[src/rtl/dcache_write_buffer_if.sv]
// Dcache/bridge write-buffer bundle: dcache write and hazard-check side plus bridge drain side.
// No storage or latency; pure signal grouping.
// Backpressure carried by wr_rdy toward the dcache and out_wr_rdy from the bridge.
interface dcache_write_buffer_if #(
    parameter int LINE_WIDTH = 256
);
    // dcache write side
    logic                  wr_req;
    logic [2:0]            wr_type;
    logic [31:0]           wr_addr;
    logic [3:0]            wr_wstrb;
    logic [LINE_WIDTH-1:0] wr_data;
    logic                  wr_rdy;

    // dcache read hazard check
    logic                  rd_req;
    logic [31:0]           rd_addr;
    logic                  rd_conflict;

    // bridge drain side
    logic                  out_wr_req;
    logic [2:0]            out_wr_type;
    logic [31:0]           out_wr_addr;
    logic [3:0]            out_wr_wstrb;
    logic [LINE_WIDTH-1:0] out_wr_data;
    logic                  out_wr_rdy;
    logic                  write_buffer_empty;

    // Environment view: drives dcache requests and bridge ready
    modport master (
        output wr_req, wr_type, wr_addr, wr_wstrb, wr_data,
        output rd_req, rd_addr,
        output out_wr_rdy,
        input  wr_rdy, rd_conflict,
        input  out_wr_req, out_wr_type, out_wr_addr, out_wr_wstrb, out_wr_data,
        input  write_buffer_empty
    );

    // Write buffer view
    modport slave (
        input  wr_req, wr_type, wr_addr, wr_wstrb, wr_data,
        input  rd_req, rd_addr,
        input  out_wr_rdy,
        output wr_rdy, rd_conflict,
        output out_wr_req, out_wr_type, out_wr_addr, out_wr_wstrb, out_wr_data,
        output write_buffer_empty
    );
endinterface

[src/rtl/dcache_write_buffer.sv]
// Dcache write buffer: queues line write-backs and uncached writes in FIFO order toward the bridge.
// Latency: push at edge N presents the entry on out_wr_* after edge N; 1 push + 1 pop per cycle.
// Backpressure: wr_rdy drops at full (a same-cycle pop does not free the slot); out_wr_* hold while !out_wr_rdy.
module dcache_write_buffer #(
    parameter int DEPTH      = 4,
    parameter int LINE_WIDTH = 256
) (
    input  logic                    clk,
    input  logic                    reset,
    dcache_write_buffer_if.slave    bus
);
    localparam int PTR_W = $clog2(DEPTH);
    localparam int CNT_W = PTR_W + 1;
    localparam logic [CNT_W-1:0] FULL_CNT = CNT_W'(DEPTH);

    typedef struct packed {
        logic [2:0]            wr_type;
        logic [31:0]           addr;
        logic [3:0]            wstrb;
        logic [LINE_WIDTH-1:0] data;
    } entry_t;

    entry_t             mem [DEPTH];
    logic [DEPTH-1:0]   valid;
    logic [PTR_W-1:0]   head;
    logic [PTR_W-1:0]   tail;
    logic [CNT_W-1:0]   count;

    logic               wr_rdy;
    logic               out_req;
    logic               push;
    logic               pop;
    logic               line_hit;
    entry_t             head_ent;
    logic               rd_addr_unused;

    // Readiness depends only on registered occupancy, so a pop never makes room for a same-cycle push.
    assign wr_rdy  = (count != FULL_CNT) && !reset;
    assign out_req = (count != '0);
    assign push    = bus.wr_req && wr_rdy;
    assign pop     = out_req && bus.out_wr_rdy;

    assign bus.wr_rdy             = wr_rdy;
    assign bus.out_wr_req         = out_req;
    assign bus.write_buffer_empty = (count == '0);

    // Hazard match is line-granular; the offset within the line is irrelevant.
    assign rd_addr_unused = ^bus.rd_addr[4:0];

    // Entry payload capture at the tail; payload needs no reset since valid bits qualify it.
    always_ff @(posedge clk) begin
        if (push) begin
            mem[tail] <= '{wr_type: bus.wr_type,
                           addr:    bus.wr_addr,
                           wstrb:   bus.wr_wstrb,
                           data:    bus.wr_data};
        end
    end

    // Pointer, occupancy and valid-bit bookkeeping; reset discards every queued entry at once.
    always_ff @(posedge clk or posedge reset) begin
        if (reset) begin
            head  <= '0;
            tail  <= '0;
            count <= '0;
            valid <= '0;
        end else begin
            // head and tail only coincide when empty (no pop) or full (no push), so these never collide
            if (push) begin
                tail        <= tail + PTR_W'(1);
                valid[tail] <= 1'b1;
            end
            if (pop) begin
                head        <= head + PTR_W'(1);
                valid[head] <= 1'b0;
            end
            unique case ({push, pop})
                2'b10:   count <= count + CNT_W'(1);
                2'b01:   count <= count - CNT_W'(1);
                default: count <= count;
            endcase
        end
    end

    // Head entry presented to the bridge straight from storage; zeroed while the buffer is empty.
    always_comb begin
        head_ent         = mem[head];
        bus.out_wr_type  = '0;
        bus.out_wr_addr  = '0;
        bus.out_wr_wstrb = '0;
        bus.out_wr_data  = '0;
        if (out_req) begin
            bus.out_wr_type  = head_ent.wr_type;
            bus.out_wr_addr  = head_ent.addr;
            bus.out_wr_wstrb = head_ent.wstrb;
            bus.out_wr_data  = head_ent.data;
        end
    end

    // Read hazard: any currently valid entry on the same 32-byte line, including one popping this cycle.
    always_comb begin
        line_hit = 1'b0;
        for (int i = 0; i < DEPTH; i++) begin
            if (valid[i] && (mem[i].addr[31:5] == bus.rd_addr[31:5])) begin
                line_hit = 1'b1;
            end
        end
        bus.rd_conflict = bus.rd_req && line_hit;
    end

endmodule

[src/flat_wrapper.sv]
// flat-port wrapper written by rule: the top's interface ports become plain ports
module dcache_write_buffer_flat 
#(
    parameter int DEPTH      = 4,
    parameter int LINE_WIDTH = 256
)
  (clk, reset, bus_wr_req, bus_wr_type, bus_wr_addr, bus_wr_wstrb, bus_wr_data, bus_rd_req, bus_rd_addr, bus_out_wr_rdy, bus_wr_rdy, bus_rd_conflict, bus_out_wr_req, bus_out_wr_type, bus_out_wr_addr, bus_out_wr_wstrb, bus_out_wr_data, bus_write_buffer_empty);
  dcache_write_buffer_if #(.LINE_WIDTH(LINE_WIDTH)) bus_i ();
  input  logic clk;
  input  logic reset;
  input wire logic [$bits(bus_i.wr_req)-1:0] bus_wr_req;
  input wire logic [$bits(bus_i.wr_type)-1:0] bus_wr_type;
  input wire logic [$bits(bus_i.wr_addr)-1:0] bus_wr_addr;
  input wire logic [$bits(bus_i.wr_wstrb)-1:0] bus_wr_wstrb;
  input wire logic [$bits(bus_i.wr_data)-1:0] bus_wr_data;
  input wire logic [$bits(bus_i.rd_req)-1:0] bus_rd_req;
  input wire logic [$bits(bus_i.rd_addr)-1:0] bus_rd_addr;
  input wire logic [$bits(bus_i.out_wr_rdy)-1:0] bus_out_wr_rdy;
  output wire logic [$bits(bus_i.wr_rdy)-1:0] bus_wr_rdy;
  output wire logic [$bits(bus_i.rd_conflict)-1:0] bus_rd_conflict;
  output wire logic [$bits(bus_i.out_wr_req)-1:0] bus_out_wr_req;
  output wire logic [$bits(bus_i.out_wr_type)-1:0] bus_out_wr_type;
  output wire logic [$bits(bus_i.out_wr_addr)-1:0] bus_out_wr_addr;
  output wire logic [$bits(bus_i.out_wr_wstrb)-1:0] bus_out_wr_wstrb;
  output wire logic [$bits(bus_i.out_wr_data)-1:0] bus_out_wr_data;
  output wire logic [$bits(bus_i.write_buffer_empty)-1:0] bus_write_buffer_empty;
  assign bus_i.wr_req = bus_wr_req;
  assign bus_i.wr_type = bus_wr_type;
  assign bus_i.wr_addr = bus_wr_addr;
  assign bus_i.wr_wstrb = bus_wr_wstrb;
  assign bus_i.wr_data = bus_wr_data;
  assign bus_i.rd_req = bus_rd_req;
  assign bus_i.rd_addr = bus_rd_addr;
  assign bus_i.out_wr_rdy = bus_out_wr_rdy;
  assign bus_wr_rdy = bus_i.wr_rdy;
  assign bus_rd_conflict = bus_i.rd_conflict;
  assign bus_out_wr_req = bus_i.out_wr_req;
  assign bus_out_wr_type = bus_i.out_wr_type;
  assign bus_out_wr_addr = bus_i.out_wr_addr;
  assign bus_out_wr_wstrb = bus_i.out_wr_wstrb;
  assign bus_out_wr_data = bus_i.out_wr_data;
  assign bus_write_buffer_empty = bus_i.write_buffer_empty;
  dcache_write_buffer #(.DEPTH(DEPTH), .LINE_WIDTH(LINE_WIDTH)) u_core (.clk(clk), .reset(reset), .bus(bus_i));
endmodule
[config.mk]
export PLATFORM = asap7
export DESIGN_NAME = dcache_write_buffer_flat
export DESIGN_NICKNAME = d
export VERILOG_FILES = /design/src/rtl/dcache_write_buffer_if.sv /design/src/rtl/dcache_write_buffer.sv /design/src/flat_wrapper.sv
export SDC_FILE = /design/constraint.sdc
export NUM_CORES = 1
export LEC_CHECK = 0
export ABC_AREA = 0
export BUFFER_PORTS_ARGS = -buffer_cell BUFx3_ASAP7_75t_R
export CORE_ASPECT_RATIO = 0.7
export CORE_MARGIN = 1.2
export CORE_UTILIZATION = 45
export CORNER = TC
export CTS_BUF_LIST = BUFx8_ASAP7_75t_R
export DETAILED_ROUTE_END_ITERATION = 12
export MAX_ROUTING_LAYER = M5
export PLACE_DENSITY = 0.61
export SETUP_SLACK_MARGIN = 20.0
export SLEW_MARGIN = 20
export SYNTH_ARGS = -nofsm -noshare
export SYNTH_HDL_FRONTEND = slang
export SYNTH_SLANG_ARGS = --single-unit
[constraint.sdc]
# times in ps, capacitances in fF
create_clock -name clk -period 380 [get_ports clk]
set_input_delay 19 -clock clk [delete_from_list [all_inputs] [get_ports clk]]
set_output_delay 19 -clock clk [all_outputs]
set_load 5 [all_outputs]
After elaboration in Yosys (flattened, before gate mapping) --
Memories as Yosys holds them, arrays and structs flattened. Cells that the tools add are included.
Cells by class: reductions and logical operators 14, eq/ne operators 7, magnitude comparators 4, bitwise logic cells 3, multiplexer cells 17, add/sub/neg operators 4
Operator list (number):
- 2-to-1 mux 256 bit | 1
- == test 27 bit | 4
- 2-to-1 mux 32 bit | 1
- 2-to-1 mux 4 bit | 3
- logical AND 1 bit | 10
- 2-to-1 mux 1 bit | 8
- < comparator 2 x 3 -> 1 bit, second input constant | 2
- case mux 3 bit (2 select lines) | 1
- adder 2 x 1 -> 2 bit, second input constant | 2
- bitwise AND 4 bit | 1
- demux 1 bit (select 2 bit) | 2
- >= comparator 2 x 1 -> 1 bit, second input constant | 2
- inverter 4 bit | 1
- bitwise OR 4 bit | 1
- adder 3 x 1 -> 3 bit, second input constant | 1
- zero test 3 bit | 1
- 2-to-1 mux 3 bit | 1
- inequality test 3 bit, second input constant | 1
- nonzero test 3 bit | 1
- subtractor 3 x 1 -> 3 bit, second input constant | 1
- == test 2 x 1 -> 1 bit, second input constant | 1
- == test 2 bit, second input constant | 1
- nonzero test 2 bit | 1
- zero test 1 bit | 1
Storage, ports and cells: memories 1, input bits 332, memory bits (writable) 1180, logic and storage cells 54, flip-flop bits (word level) 11
Memories:
- u_core.mem | depth 4, bits a word 295, read ports 5, clocked after Yosys merged registers in 0, write ports 1, RTL line dcache_write_buffer.sv:23 | entry_t mem [DEPTH];

Longest topological paths before layout --
Gate-level depths: netlist of the first run.
depth after elaboration 8, depth in mapped cells 9

Worst setup path after synthesis of the first run --
No wires, ideal clock.
kind reg-to-reg, from register u_core.count[0], to memory u_core.mem[2][121] (netlist bit), clock period less this slack 300.4 ps, cell stages (with the launch flop) 10, data arrival time 281.0 ps, data required time 360.5 ps, setup slack 79.6 ps, path through DFFASRHQNx1 > NAND2x2 > OA211x2 > BUFx6f > AND3x1 > BUFx6f > BUFx12f > BUFx12f > BUFx6f > AO21x1
Between the ends: longest elaborated chain between the ends 5
Ends and longest elaborated chain:
- start: declaration | RTL line dcache_write_buffer.sv:27 | logic [CNT_W-1:0] count;
- start signal: assignment | RTL line dcache_write_buffer.sv:78 | 2'b10: count <= count + CNT_W'(1);
- start signal: assignment | RTL line dcache_write_buffer.sv:79 | 2'b01: count <= count - CNT_W'(1);
- start signal: assignment | RTL line dcache_write_buffer.sv:80 | default: count <= count;
- inequality test 3 bit | RTL line dcache_write_buffer.sv:38 | assign wr_rdy = (count != FULL_CNT) && !reset;
- logical AND 1 bit | RTL line dcache_write_buffer.sv:38
- logical AND 1 bit | RTL line dcache_write_buffer.sv:40 | assign push = bus.wr_req && wr_rdy;
- 2-to-1 mux 1 bit | RTL line dcache_write_buffer.sv:52 | if (push) begin
- 2-to-1 mux 1 bit (not written as such) | RTL line dcache_write_buffer.sv:53 | mem[tail] <= '{wr_type: bus.wr_type,
- end: declaration | RTL line dcache_write_buffer.sv:23
No other way between the ends.

==> results of run 1 <==
-- layout by cell type, fill, tap and decap left out, drive strengths merged, types with 2 or more instances in the layout --
| master | count |
|---|---|
| AND2 | 299 |
| AO222 | 3 |
| AND3 | 5 |
| AO221 | 6 |
| NAND2 | 594 |
| INV | 686 |
| OAI22 | 10 |
| AO21 | 1189 |
| AO22 | 10 |
| DFFASRHQN | 11 |
| NOR2 | 895 |
| OR2 | 4 |
| DFFHQN | 1180 |
| OR5 | 9 |
| BUF | 2701 |
| OA33 | 2 |
| OR4 | 19 |
| TIEHI | 11 |
| OA21 | 297 |
| XNOR2 | 77 |
| AO32 | 2 |
| OA211 | 591 |
| OR3 | 4 |
-- cells by family (layout without fill, tap and decap cells) --
kind of cell	after synthesis	in the layout	share of synthesized area (%)
AOI/OAI and AO/OA	2112	2112	26.0
xor gates and xnor gates	77	77	1.54
buffers and inverters	1109	3388	8.99
DFF	1191	1191	43.4
other	1	11	0.00545
and+or+nand+nor	1828	1829	20.0
-- layer usage --
metal,wire length [um],vias to the layer above,track usage [%],part of all wire (%)
M4,2060,724,3.35,9.2
M6,0,0,-,0
M7,0,-,-,0
M5,832,0,2.92,3.7
M3,10600,3477,24.8,47
M1,-,25100,-,-
M2,8870,34700,29.7,40
-- worst max-delay path, delay by kind of cell (launching register included) --
family	cells	cell delay [ps]
AOI/OAI and AO/OA	2	55
DFF	1	58
and+or+nand+nor	3	116
xor gates and xnor gates	1	41
buffers and inverters	1	25
-- power by group through the flow --
| stage | Sequential, mW | Clock, mW | Combinational, mW |
|---|---|---|---|
| 2_1_floorplan | 8.60 | 0 | 9.91 |
| 3_3_place_gp | 8.72 | 0 | 12.4 |
| 3_5_place_dp | 8.73 | 0 | 12.4 |
| 4_1_cts | 8.60 | 2.94 | 14.2 |
| 5_1_grt | 8.75 | 3.07 | 16.1 |
| 6_report | 8.64 | 2.93 | 15.5 |
-- final cells by class --
cell class	instances	share of cell area, %
flip-flops and latches	1191	32.9
tie cells	11	0.0454
clock buffers	172	2.84
well taps	392	1.08
repair inverters	1	0.0179
inverters	611	2.54
multi-input cells	4018	36.5
repair buffers	2529	23.8
clock inverters	75	0.373
-- final timing paths --
kind                                      end          startpoint
hold reg to reg            u_core.mem[1][195]  u_core.mem[1][195]
setup / recovery              bus_rd_conflict  u_core.mem[3][279]
setup reg to reg           u_core.mem[3][176]     u_core.count[1]
min in group asynchronous     u_core.count[2]               reset
max in group asynchronous      u_core.head[0]               reset
hold / removal              u_core.mem[2][44]     bus_wr_data[44]
-- flip-flops by register name (all words and copies together), names as in the netlist --
name / cells
u_core.valid: 4
u_core.tail: 2
u_core.head: 2
u_core.mem: 1180
u_core.count: 3
-- stage by stage --
stage	instances	worst slack, ps	TNS [ps]
after floorplan	6328	79.6	0
after global placement	7024	26.7	0
after detailed placement	7024	22.5	0
after CTS	8864	-60.4	-8972
after global routing	9000	-64.3	-13464
final	9000	-45.8	-7192
-- repair_timing --
| item | 4_1_cts | 5_1_grt |
|---|---|---|
| gates cloned | 65 | 69 |
| hold endpoints to repair | 1201 | 30 |
| hold buffers | 1479 | 19 |
| pin swaps | 111 | 173 |
| setup buffers | 49 | 48 |
| gates resized for setup | 491 | 408 |
| endpoints found under the setup margin | 302 | 932 |
==> flow_summary.html, run 1 <==
<table>
<tr><th>Metric</th><th>Value</th></tr>
<tr><th colspan="2">STA</th></tr>
<tr><td>Tightest slew margin relative to the limit</td><td>50.1%</td></tr>
<tr><td>Min cycle time layout</td><td>426 ps</td></tr>
<tr><td>Setup repair after global routing missed its margin</td><td>yes</td></tr>
<tr><td>Max-slew violation count</td><td>0</td></tr>
<tr><td>Actual slew at the worst max-slew pin</td><td>160 ps</td></tr>
<tr><td>Final setup violation count</td><td>310</td></tr>
<tr><td>Worst setup slack after layout</td><td>-45.8 ps</td></tr>
<tr><td>Clock Skews</td><td>6.45 ps</td></tr>
<tr><td>Fraction of the cycle the final worst path needs</td><td>112%</td></tr>
<tr><td>Peak clock frequency supported by timing</td><td>2350 MHz</td></tr>
<tr><td>Final-report hold violation count</td><td>0</td></tr>
<tr><td>Hold slack final</td><td>11.0 ps</td></tr>
<tr><th colspan="2">Run</th></tr>
<tr><td>Max-cap viol count</td><td>0</td></tr>
<tr><th colspan="2">Place</th></tr>
<tr><td>Buffers on Ports</td><td>625</td></tr>
<tr><td>Placer congestion estimate</td><td>0.613</td></tr>
<tr><td>HPWL after detailed placement</td><td>12,700 um</td></tr>
<tr><td>Placed standard-cell area</td><td>847 sq um</td></tr>
<tr><th colspan="2">Power and ir drop</th></tr>
<tr><td>Clock Power Share</td><td>10.8%</td></tr>
<tr><td>Comb pwr share</td><td>57.3%</td></tr>
<tr><td>Internal power</td><td>17.3 mW</td></tr>
<tr><td>Max rail drop VDD</td><td>7440 uV</td></tr>
<tr><td>Overall power after layout</td><td>27.1 mW</td></tr>
<tr><td>Net Sw Frac</td><td>36.1%</td></tr>
<tr><td>Power density of the placed cells</td><td>25,600 nW/um^2</td></tr>
<tr><td>Switching Power</td><td>9.79 mW</td></tr>
<tr><td>Reg power frac</td><td>31.9%</td></tr>
<tr><td>Leakage dissipation</td><td>966 nW</td></tr>
<tr><th colspan="2">Setup path</th></tr>
<tr><td>Peak fanout along the critical path</td><td>2</td></tr>
<tr><td>CP Cell Sequence</td><td>XNOR2x2 -&gt; OR4x1 -&gt; OR5x1 -&gt; OR5x1 -&gt; OA33x2 -&gt; AOI21x1 -&gt; BUFx3</td></tr>
<tr><td>Critical path endpoint category</td><td>primary output</td></tr>
<tr><td>Critical-path cell with the highest stage delay</td><td>DFFHQNx1</td></tr>
<tr><td>Type of the setup path with the least slack</td><td>register to primary output</td></tr>
<tr><td>Required arrival time at the worst endpoint</td><td>361 ps</td></tr>
<tr><td>Stage delay of the slowest cell on the critical path</td><td>58 ps</td></tr>
<tr><td>Most Frequent Cell on Critical Path</td><td>OR5x1</td></tr>
<tr><td>Data arrival at the endpoint of the critical path</td><td>407 ps</td></tr>
<tr><td>Startpoint kind of the worst setup timing path</td><td>register</td></tr>
<tr><td>Worst Reg2Reg Path Length in Cells</td><td>8</td></tr>
<tr><td>R2R Setup Slk</td><td>-7 ps</td></tr>
<tr><th colspan="2">Drt</th></tr>
<tr><td>Remaining number of nets flagged by the antenna check after routing</td><td>0</td></tr>
<tr><td>Vias</td><td>64,000</td></tr>
<tr><td>Detailed-router iteration count before antenna repair</td><td>4</td></tr>
<tr><td>Number of design-rule violations left by the first detailed-router iteration</td><td>1,413</td></tr>
<tr><td>Post-DR wirelength/cell</td><td>2.48 um</td></tr>
<tr><td>Via/cell ratio</td><td>7.11</td></tr>
<tr><td>Number of design rule violations left after detail routing</td><td>0</td></tr>
<tr><td>Routed WL</td><td>22,300 um</td></tr>
<tr><th colspan="2">Outcome</th></tr>
<tr><td>Violations in the final reports</td><td>negative setup slack</td></tr>
<tr><td>Result of the run</td><td>complete, but fails checks</td></tr>
<tr><th colspan="2">Floorplanning</th></tr>
<tr><td>Die Height</td><td>37.7 um</td></tr>
<tr><td>Die X</td><td>52.9 um</td></tr>
<tr><td>Effective utilization at floorplan</td><td>45.3%</td></tr>
<tr><td>Core box area</td><td>1770 sq um</td></tr>
<tr><td>Boundary Pins</td><td>631</td></tr>
<tr><td>Die area</td><td>1990 sq um</td></tr>
<tr><td>Floorplan row count</td><td>130</td></tr>
<tr><th colspan="2">Synthesis</th></tr>
<tr><td>Most repeated cell in the gate-level netlist after synthesis</td><td>DFFHQNx1</td></tr>
<tr><td>Synthesized area</td><td>802 sq um</td></tr>
<tr><td>Largest cells by area after synthesis</td><td>DFFHQNx1, AO21x1, NOR2x1</td></tr>
<tr><td>Post-Synthesis Cells</td><td>6,318</td></tr>
<tr><td>Area fraction of the dominant cell type after synthesis</td><td>42.9%</td></tr>
<tr><td>Largest area contributor in the synthesized netlist</td><td>DFFHQNx1</td></tr>
<tr><td>#FFs+latches synth</td><td>1,191</td></tr>
<tr><td>Synth cell types</td><td>37</td></tr>
<tr><td>Sequential element share of the synthesized area</td><td>43.4%</td></tr>
<tr><td>List of most frequent post-synthesis cells</td><td>DFFHQNx1, AO21x1, NOR2x1</td></tr>
<tr><td>Avg Cell Area, Syn</td><td>0.127 sq um</td></tr>
<tr><td>Share of synthesized registers carrying an async set or reset</td><td>0.924%</td></tr>
<tr><td>Number of warnings reported in the yosys synthesis log</td><td>1</td></tr>
<tr><td>Primary FF master, synth</td><td>DFFHQNx1</td></tr>
<tr><th colspan="2">GRT</th></tr>
<tr><td>Residual overflow from global routing</td><td>0</td></tr>
<tr><td>First-pass GRT wire length</td><td>31,900 um</td></tr>
<tr><td>Number of global-route vias before repair</td><td>57,100</td></tr>
<tr><td>Global routing usage summed across all routing layers</td><td>16.2%</td></tr>
<tr><td>Largest net degree at the start of global routing</td><td>95</td></tr>
<tr><th colspan="2">Clock tree</th></tr>
<tr><td>CTS clock-pin slew for the worst setup and hold paths</td><td>16 ps</td></tr>
<tr><td>Clock network latency to the later pin of the worst-skew pair</td><td>106 ps</td></tr>
<tr><td>Cts bufs inserted</td><td>140</td></tr>
<tr><td>CTS root buffer</td><td>BUFx8</td></tr>
<tr><td>Max Buffers Root-to-Sink</td><td>3</td></tr>
<tr><td>Level count of the clock H-tree</td><td>4</td></tr>
<tr><td>CTS Sinks</td><td>1,191</td></tr>
<tr><td>TritonCTS clock tree</td><td>done</td></tr>
<tr><th colspan="2">Final layout</th></tr>
<tr><td>Finished layout cell area</td><td>1060 sq um</td></tr>
<tr><td>Nets@finish</td><td>8,835</td></tr>
<tr><td>Footprint of the multi-input gates</td><td>387 sq um</td></tr>
<tr><td>Post-synthesis to final-layout area growth</td><td>32.2%</td></tr>
<tr><td>Fill cells</td><td>8,873</td></tr>
<tr><td>Diode count</td><td>0</td></tr>
<tr><td>Layout cell share with drive strength beyond 1</td><td>47.6%</td></tr>
<tr><td>Sequential cell area</td><td>348 sq um</td></tr>
<tr><td>Post-route core utilization</td><td>59.9%</td></tr>
<tr><th colspan="2">Hold path</th></tr>
<tr><td>Min-Delay Path Depth</td><td>6</td></tr>
<tr><td>Worst Hold Class</td><td>input pin to register</td></tr>
</table>
Power figures use the tool's default switching activity.
==> inputs of run 2 (changes only) <==
clock period = 400 ps   (was 380 ps; I/O delays follow)
==> run 2 against run 1 <==
  * The run still ends with negative setup slack unresolved
  * Sequential power shrank 5.0%
  * Sequential share of layout area decreased by 0.065 points
  * Worst hold slack lost 1.0 ps
  * First-iteration DRC count fell by 6.5%
  * Register-to-register slack improved by 13 ps
  * Critical path depth did not move
  * Core utilization grew 0.12 points
  * Wire length up 1.3%
  * Total power shrank 4.5%
  * Final area up 0.20%
  * Largest cell class unchanged
==> flow_summary.html, run 2 (synthesis gave the netlist of run 1 again) <==
<table>
<tr><th>Metric</th><th>Value</th></tr>
<tr><th colspan="2">Power and ir drop</th></tr>
<tr><td>Internal power</td><td>16.5 mW</td></tr>
<tr><td>Switching Power</td><td>9.37 mW</td></tr>
<tr><td>Net Sw Frac</td><td>36.2%</td></tr>
<tr><td>Max rail drop VDD</td><td>8310 uV</td></tr>
<tr><td>Comb pwr share</td><td>57.6%</td></tr>
<tr><td>Clock Power Share</td><td>10.7%</td></tr>
<tr><td>Reg power frac</td><td>31.7%</td></tr>
<tr><td>Leakage dissipation</td><td>962 nW</td></tr>
<tr><td>Power density of the placed cells</td><td>24,400 nW/um^2</td></tr>
<tr><th colspan="2">Final layout</th></tr>
<tr><td>Reg with most FFs</td><td>u_core.mem</td></tr>
<tr><td>Nets@finish</td><td>8,900</td></tr>
<tr><td>Registers with the most flip-flops</td><td>u_core.mem x1180, u_core.valid x4, u_core.count x3</td></tr>
<tr><td>Commonest non-fill, non-tap cell in the layout</td><td>BUFx2</td></tr>
<tr><td>Post-synthesis to final-layout area growth</td><td>32.4%</td></tr>
<tr><td>Flip-flop count of the largest register, all copies and words added</td><td>1,180</td></tr>
<tr><td>Layout cell share with drive strength beyond 1</td><td>48.0%</td></tr>
<tr><td>Layout Cells excl Fill</td><td>9,054</td></tr>
<tr><td>Diode count</td><td>0</td></tr>
<tr><td>Top library cells by usage in the layout, fill and taps aside</td><td>BUFx2, DFFHQNx1, AO21x1</td></tr>
<tr><th colspan="2">Floorplanning</th></tr>
<tr><td>Core box area</td><td>1770 sq um</td></tr>
<tr><td>Die Height</td><td>37.7 um</td></tr>
<tr><td>Die X</td><td>52.9 um</td></tr>
<tr><td>Boundary Pins</td><td>631</td></tr>
<tr><td>Effective utilization at floorplan</td><td>45.3%</td></tr>
<tr><td>Floorplan row count</td><td>130</td></tr>
<tr><td>Die area</td><td>1990 sq um</td></tr>
<tr><th colspan="2">Drt</th></tr>
<tr><td>Remaining number of nets flagged by the antenna check after routing</td><td>0</td></tr>
<tr><td>Detailed-router iteration count before antenna repair</td><td>4</td></tr>
<tr><td>Post-DR wirelength/cell</td><td>2.50 um</td></tr>
<tr><td>Routed WL</td><td>22,600 um</td></tr>
<tr><td>Via/cell ratio</td><td>7.13</td></tr>
<tr><td>Number of design-rule violations left by the first detailed-router iteration</td><td>1,321</td></tr>
<tr><td>Number of design rule violations left after detail routing</td><td>0</td></tr>
<tr><td>Vias</td><td>64,600</td></tr>
<tr><th colspan="2">Place</th></tr>
<tr><td>Buffers on Ports</td><td>625</td></tr>
<tr><td>Placer congestion estimate</td><td>0.615</td></tr>
<tr><td>Count of placed standard cells including taps</td><td>6,984</td></tr>
<tr><td>HPWL after detailed placement</td><td>12,500 um</td></tr>
<tr><th colspan="2">GRT</th></tr>
<tr><td>Largest net degree at the start of global routing</td><td>102</td></tr>
<tr><td>Global routing usage summed across all routing layers</td><td>16.3%</td></tr>
<tr><td>Number of global-route vias before repair</td><td>56,500</td></tr>
<tr><td>First-pass GRT wire length</td><td>31,900 um</td></tr>
<tr><td>Residual overflow from global routing</td><td>0</td></tr>
<tr><th colspan="2">Setup path</th></tr>
<tr><td>Critical-path cell with the highest stage delay</td><td>DFFHQNx1</td></tr>
<tr><td>Stage delay of the slowest cell on the critical path</td><td>62 ps</td></tr>
<tr><td>Startpoint kind of the worst setup timing path</td><td>register</td></tr>
<tr><td>Type of the setup path with the least slack</td><td>register to primary output</td></tr>
<tr><td>Required arrival time at the worst endpoint</td><td>380 ps</td></tr>
<tr><td>Most Frequent Cell on Critical Path</td><td>OR5x1</td></tr>
<tr><td>Critical path endpoint category</td><td>primary output</td></tr>
<tr><td>Data arrival at the endpoint of the critical path</td><td>410 ps</td></tr>
<tr><td>CP Cell Sequence</td><td>XNOR2x2 -&gt; OR4x1 -&gt; OR5x1 -&gt; OR5x1 -&gt; OA33x2 -&gt; AOI21x1 -&gt; BUFx3</td></tr>
<tr><td>Peak fanout along the critical path</td><td>3</td></tr>
<tr><th colspan="2">STA</th></tr>
<tr><td>Clock Skews</td><td>7.20 ps</td></tr>
<tr><td>Max-slew violation count</td><td>0</td></tr>
<tr><td>Final setup violation count</td><td>238</td></tr>
<tr><td>Min cycle time layout</td><td>430 ps</td></tr>
<tr><td>Setup total negative slack</td><td>-2016 ps</td></tr>
<tr><td>Setup repair after global routing missed its margin</td><td>yes</td></tr>
<tr><td>Tightest slew margin relative to the limit</td><td>37.8%</td></tr>
<tr><td>Actual slew at the worst max-slew pin</td><td>199 ps</td></tr>
<tr><td>Peak clock frequency supported by timing</td><td>2330 MHz</td></tr>
<tr><td>Final-report hold violation count</td><td>0</td></tr>
<tr><td>Fraction of the cycle the final worst path needs</td><td>107%</td></tr>
<tr><td>Worst setup slack after layout</td><td>-29.8 ps</td></tr>
<tr><th colspan="2">Run</th></tr>
<tr><td>Max-cap viol count</td><td>0</td></tr>
<tr><th colspan="2">Outcome</th></tr>
<tr><td>Result of the run</td><td>complete, but fails checks</td></tr>
<tr><td>Violations in the final reports</td><td>negative setup slack</td></tr>
<tr><th colspan="2">Clock tree</th></tr>
<tr><td>Cts bufs inserted</td><td>140</td></tr>
<tr><td>CTS root buffer</td><td>BUFx8</td></tr>
<tr><td>Clock network latency to the later pin of the worst-skew pair</td><td>106 ps</td></tr>
<tr><td>CTS clock-pin slew for the worst setup and hold paths</td><td>16 ps</td></tr>
<tr><td>CTS Sinks</td><td>1,191</td></tr>
<tr><td>Max Buffers Root-to-Sink</td><td>3</td></tr>
<tr><td>TritonCTS clock tree</td><td>done</td></tr>
<tr><td>Level count of the clock H-tree</td><td>4</td></tr>
<tr><th colspan="2">Hold path</th></tr>
<tr><td>Worst Hold Class</td><td>input pin to register</td></tr>
</table>
[run 2: per-layer routing]
layer / up-vias / part of all wire [%] / wire (um) / GRT usage [%]
M6: 0 / 0 / 0 / -
M1: 25300 / - / - / -
M2: 35000 / 40 / 8970 / 30.1
M3: 3581 / 47 / 10700 / 24.4
M5: 0 / 3.5 / 799 / 3.36
M7: - / 0 / 0 / -
M4: 697 / 9.5 / 2150 / 3.38
[run 2: cell type report]
class,instances,area (sq um)
fillers,8957,706
multi-input cells,4017,386
flip-flops and latches,1191,348
repair buffers,2593,255
clock buffers,168,29.4
inverters,611,27.2
well taps,392,11.4
clock inverters,68,4.16
tie cells,11,0.481
repair inverters,3,0.437
[run 2: timing repair]
item / 4_1_cts / 5_1_grt
cloned: 72 / 78
pin swaps: 47 / 196
setup buffers: 62 / 36
hold buffers: 1473 / 113
hold endpoints to repair: 1201 / 138
gates resized for setup: 396 / 515
setup endpoints to repair: 298 / 348
[run 2: worst max-delay path: cells and delay by family, from the launching register on]
family / cells / cell delay, ps
buf+inv: 1 / 25
compound gates: 2 / 60
flops: 1 / 62
xor+xnor: 1 / 43
simple gates: 3 / 110
[run 2: worst paths after layout]
kind | startpoint | endpoint | slack, ps | cells past startpoint
min in group asynchronous | reset | u_core.valid[2] | 31 | 8
worst min-delay path | bus_wr_data[24] | u_core.mem[0][24] | 10 | 6
worst min register to register | u_core.mem[1][35] | u_core.mem[1][35] | 65 | 2
max in group asynchronous | reset | u_core.tail[1] | 342 | 8
worst max-delay path | u_core.mem[3][265] | bus_rd_conflict | -30 | 7
worst max register to register | u_core.count[1] | u_core.mem[2][229] | 6 | 8
[run 2: stage by stage]
| stage | power (mW) | worst slack [ps] | util [%] | hold WS [ps] | area, sq um |
|---|---|---|---|---|---|
| 3_3_place_gp | 20.0 | 47.5 | 47.6 | 29.3 | 842 |
| 4_1_cts | 24.4 | -45.4 | 57.5 | -75.9 | 1020 |
| 5_1_grt | 26.7 | -49.4 | 60.1 | -0.351 | 1060 |
| 3_5_place_dp | 20.0 | 42.1 | 47.6 | 29.4 | 842 |
| 6_report | 25.9 | -29.8 | 60.1 | 9.97 | 1060 |
| 2_1_floorplan | 17.6 | 99.6 | - | 7.30 | 802 |
[run 2: power by group through the flow]
stage | clock [mW] | sequential (mW) | combinational [mW]
6_report | 2.76 | 8.21 | 14.9
4_1_cts | 2.77 | 8.16 | 13.5
3_3_place_gp | 0 | 8.28 | 11.7
3_5_place_dp | 0 | 8.29 | 11.7
5_1_grt | 2.90 | 8.30 | 15.5
2_1_floorplan | 0 | 8.17 | 9.41
==> inputs of run 3 (changes only) <==
CELL_PAD_IN_SITES_DETAIL_PLACEMENT = 1   (was unset)
CELL_PAD_IN_SITES_GLOBAL_PLACEMENT = 1   (was unset)
PLACE_DENSITY = 0.75   (was 0.61)
==> run 3 against run 2 <==
  * The run still ends with negative setup slack unresolved
  * Fmax shrank 3.9%
  * Sequential power is 1% higher
  * Critical path depth is 1 higher
==> flow_summary.html, run 3 (synthesis gave the netlist of run 1 again) <==
<table>
<tr><th>Metric</th><th>Value</th></tr>
<tr><th colspan="2">Place</th></tr>
<tr><td>HPWL after detailed placement</td><td>13,300 um</td></tr>
<tr><td>Placed standard-cell area</td><td>843 sq um</td></tr>
<tr><td>Placer congestion estimate</td><td>0.614</td></tr>
<tr><td>Buffers on Ports</td><td>625</td></tr>
<tr><td>Count of placed standard cells including taps</td><td>7,001</td></tr>
<tr><td>Place WS</td><td>38.0 ps</td></tr>
<tr><th colspan="2">Power and ir drop</th></tr>
<tr><td>Reg power frac</td><td>31.7%</td></tr>
<tr><td>Leakage dissipation</td><td>956 nW</td></tr>
<tr><td>Overall power after layout</td><td>26.2 mW</td></tr>
<tr><td>Comb pwr share</td><td>57.4%</td></tr>
<tr><td>Net Sw Frac</td><td>37.5%</td></tr>
<tr><td>Clock Power Share</td><td>10.9%</td></tr>
<tr><td>Max rail drop VDD</td><td>7360 uV</td></tr>
<tr><td>Switching Power</td><td>9.84 mW</td></tr>
<tr><td>Internal power</td><td>16.4 mW</td></tr>
<tr><td>Power density of the placed cells</td><td>24,800 nW/um^2</td></tr>
<tr><th colspan="2">Drt</th></tr>
<tr><td>Via/cell ratio</td><td>7.60</td></tr>
<tr><td>Vias</td><td>69,100</td></tr>
<tr><td>Detailed-router iteration count before antenna repair</td><td>4</td></tr>
<tr><td>Wire length on M2</td><td>9550 um</td></tr>
<tr><td>Routed length on M4</td><td>2620 um</td></tr>
<tr><td>Wire length on M3</td><td>14,000 um</td></tr>
<tr><td>Routed WL</td><td>27,200 um</td></tr>
<tr><td>Post-DR wirelength/cell</td><td>2.99 um</td></tr>
<tr><td>Number of design rule violations left after detail routing</td><td>0</td></tr>
<tr><td>Number of design-rule violations left by the first detailed-router iteration</td><td>1,385</td></tr>
<tr><td>Remaining number of nets flagged by the antenna check after routing</td><td>0</td></tr>
<tr><th colspan="2">GRT</th></tr>
<tr><td>Global routing usage summed across all routing layers</td><td>18.7%</td></tr>
<tr><td>Residual overflow from global routing</td><td>0</td></tr>
<tr><td>Largest net degree at the start of global routing</td><td>109</td></tr>
<tr><td>Number of global-route vias before repair</td><td>62,700</td></tr>
<tr><td>First-pass GRT wire length</td><td>36,500 um</td></tr>
<tr><th colspan="2">Final layout</th></tr>
<tr><td>Diode count</td><td>0</td></tr>
<tr><td>Registers with the most flip-flops</td><td>u_core.mem x1180, u_core.valid x4, u_core.count x3</td></tr>
<tr><td>Footprint of the multi-input gates</td><td>387 sq um</td></tr>
<tr><td>Finished layout cell area</td><td>1060 sq um</td></tr>
<tr><td>Layout cell share with drive strength beyond 1</td><td>48.4%</td></tr>
<tr><td>Post-route core utilization</td><td>59.9%</td></tr>
<tr><td>Reg with most FFs</td><td>u_core.mem</td></tr>
<tr><td>Nets@finish</td><td>8,934</td></tr>
<tr><td>Fill cells</td><td>12,800</td></tr>
<tr><td>Post-synthesis to final-layout area growth</td><td>32.0%</td></tr>
<tr><td>Flip-flop count of the largest register, all copies and words added</td><td>1,180</td></tr>
<tr><td>Commonest non-fill, non-tap cell in the layout</td><td>BUFx2</td></tr>
<tr><td>Top library cells by usage in the layout, fill and taps aside</td><td>BUFx2, DFFHQNx1, AO21x1</td></tr>
<tr><td>Layout Cells excl Fill</td><td>9,091</td></tr>
<tr><td>Sequential cell area</td><td>348 sq um</td></tr>
<tr><th colspan="2">Floorplanning</th></tr>
<tr><td>Die Height</td><td>37.7 um</td></tr>
<tr><td>Die X</td><td>52.9 um</td></tr>
<tr><td>Boundary Pins</td><td>631</td></tr>
<tr><td>Floorplan row count</td><td>130</td></tr>
<tr><td>Die area</td><td>1990 sq um</td></tr>
<tr><td>Core box area</td><td>1770 sq um</td></tr>
<tr><td>Effective utilization at floorplan</td><td>45.3%</td></tr>
<tr><th colspan="2">Setup path</th></tr>
<tr><td>Data arrival at the endpoint of the critical path</td><td>549 ps</td></tr>
<tr><td>Startpoint kind of the worst setup timing path</td><td>register</td></tr>
<tr><td>Most Frequent Cell on Critical Path</td><td>BUFx24</td></tr>
<tr><td>Type of the setup path with the least slack</td><td>register to register</td></tr>
<tr><td>Required arrival time at the worst endpoint</td><td>502 ps</td></tr>
<tr><td>Critical-path cell with the highest stage delay</td><td>DFFASRHQNx1</td></tr>
<tr><td>Peak fanout along the critical path</td><td>95</td></tr>
<tr><td>CP Cell Sequence</td><td>NAND2x2 -&gt; OA211x2 -&gt; AND3x2 -&gt; BUFx24 -&gt; BUFx24 -&gt; NOR2x1 -&gt; AO21x1 -&gt; BUFx2</td></tr>
<tr><td>Critical path endpoint category</td><td>register</td></tr>
<tr><td>Stage delay of the slowest cell on the critical path</td><td>70 ps</td></tr>
<tr><th colspan="2">Run</th></tr>
<tr><td>Max-cap viol count</td><td>0</td></tr>
<tr><th colspan="2">STA</th></tr>
<tr><td>Min cycle time layout</td><td>447 ps</td></tr>
<tr><td>Setup total negative slack</td><td>-4594 ps</td></tr>
<tr><td>Final setup violation count</td><td>290</td></tr>
<tr><td>Clock Skews</td><td>6.80 ps</td></tr>
<tr><td>Tightest slew margin relative to the limit</td><td>25.6%</td></tr>
<tr><td>Worst setup slack after layout</td><td>-47.2 ps</td></tr>
<tr><td>Max-slew violation count</td><td>0</td></tr>
<tr><td>Peak clock frequency supported by timing</td><td>2240 MHz</td></tr>
<tr><td>Actual slew at the worst max-slew pin</td><td>238 ps</td></tr>
<tr><td>Final-report hold violation count</td><td>0</td></tr>
<tr><td>Setup repair after global routing missed its margin</td><td>yes</td></tr>
<tr><td>Fraction of the cycle the final worst path needs</td><td>112%</td></tr>
<tr><td>Hold slack final</td><td>9.84 ps</td></tr>
<tr><th colspan="2">Clock tree</th></tr>
<tr><td>Level count of the clock H-tree</td><td>4</td></tr>
<tr><td>CTS root buffer</td><td>BUFx8</td></tr>
<tr><td>Cts bufs inserted</td><td>140</td></tr>
<tr><td>TritonCTS clock tree</td><td>done</td></tr>
<tr><td>Clock network latency to the later pin of the worst-skew pair</td><td>106 ps</td></tr>
<tr><td>CTS Sinks</td><td>1,191</td></tr>
<tr><td>CTS clock-pin slew for the worst setup and hold paths</td><td>15 ps</td></tr>
<tr><td>Max Buffers Root-to-Sink</td><td>3</td></tr>
<tr><th colspan="2">Outcome</th></tr>
<tr><td>Result of the run</td><td>complete, but fails checks</td></tr>
<tr><td>Violations in the final reports</td><td>negative setup slack</td></tr>
<tr><th colspan="2">Hold path</th></tr>
<tr><td>Worst Hold Class</td><td>input pin to register</td></tr>
</table>
run 3: cell count changes in the layout (fill, tap and decap cells not counted), moves of 14 or more:
cell,change
BUFx2,+61
BUFx6f,-14
BUFx16f,-14
NAND2x1,-16
NAND2x2,+16
BUFx4f,+14
run 3: repair_timing:
| item | CTS | global route |
|---|---|---|
| setup endpoints to repair | 298 | 371 |
| hold endpoints to repair | 1201 | 198 |
| pin swaps | 64 | 146 |
| hold buffers | 1475 | 173 |
| gates cloned | 81 | 39 |
| gates resized for setup | 490 | 352 |
| setup buffers | 51 | 31 |
run 3: worst paths after layout:
kind	startpoint	end	slack (ps)	depth (start not counted)
max	u_core.count[0]	u_core.mem[2][281]	-47	8
min	bus_wr_data[41]	u_core.mem[2][41]	10	6
max reg2reg	u_core.count[0]	u_core.mem[2][281]	-47	8
min reg2reg	u_core.mem[1][133]	u_core.mem[1][133]	65	2
max in group asynchronous	reset	u_core.valid[2]	358	7
min in group asynchronous	reset	u_core.count[2]	15	7
run 3: worst max-delay path, delay by kind of cell (launching register included):
family,cells,cell delay [ps]
and+or+nand+nor,3,114
buffers and inverters,3,93
AOI/OAI and AO/OA,2,82
DFF,1,70
run 3: metal layers:
metal,track usage [%],part of all wire [%],up-vias
M6,-,0,0
M5,3.63,3.8,0
M4,3.77,9.7,849
M3,30.2,51,4482
M7,-,0,-
M1,-,-,25300
M2,32.1,35,38500
run 3: power by group through the flow:
stage	clock (mW)	sequential (mW)	combinational (mW)
finish	2.86	8.32	15.0
global route	2.97	8.41	15.5
CTS	2.81	8.19	13.8
detailed placement	0	8.31	11.8
global placement	0	8.28	11.7
floorplan	0	8.17	9.41
run 3: layout make-up:
type	instances	area share, %
inverter	611	2.54
multi-input combinational	4017	36.6
clock buffer	176	2.91
tap	392	1.08
tie	11	0.0454
sequential	1191	32.9
timing repair inverter	1	0.00826
timing repair buffer	2629	23.7
clock inverter	63	0.299
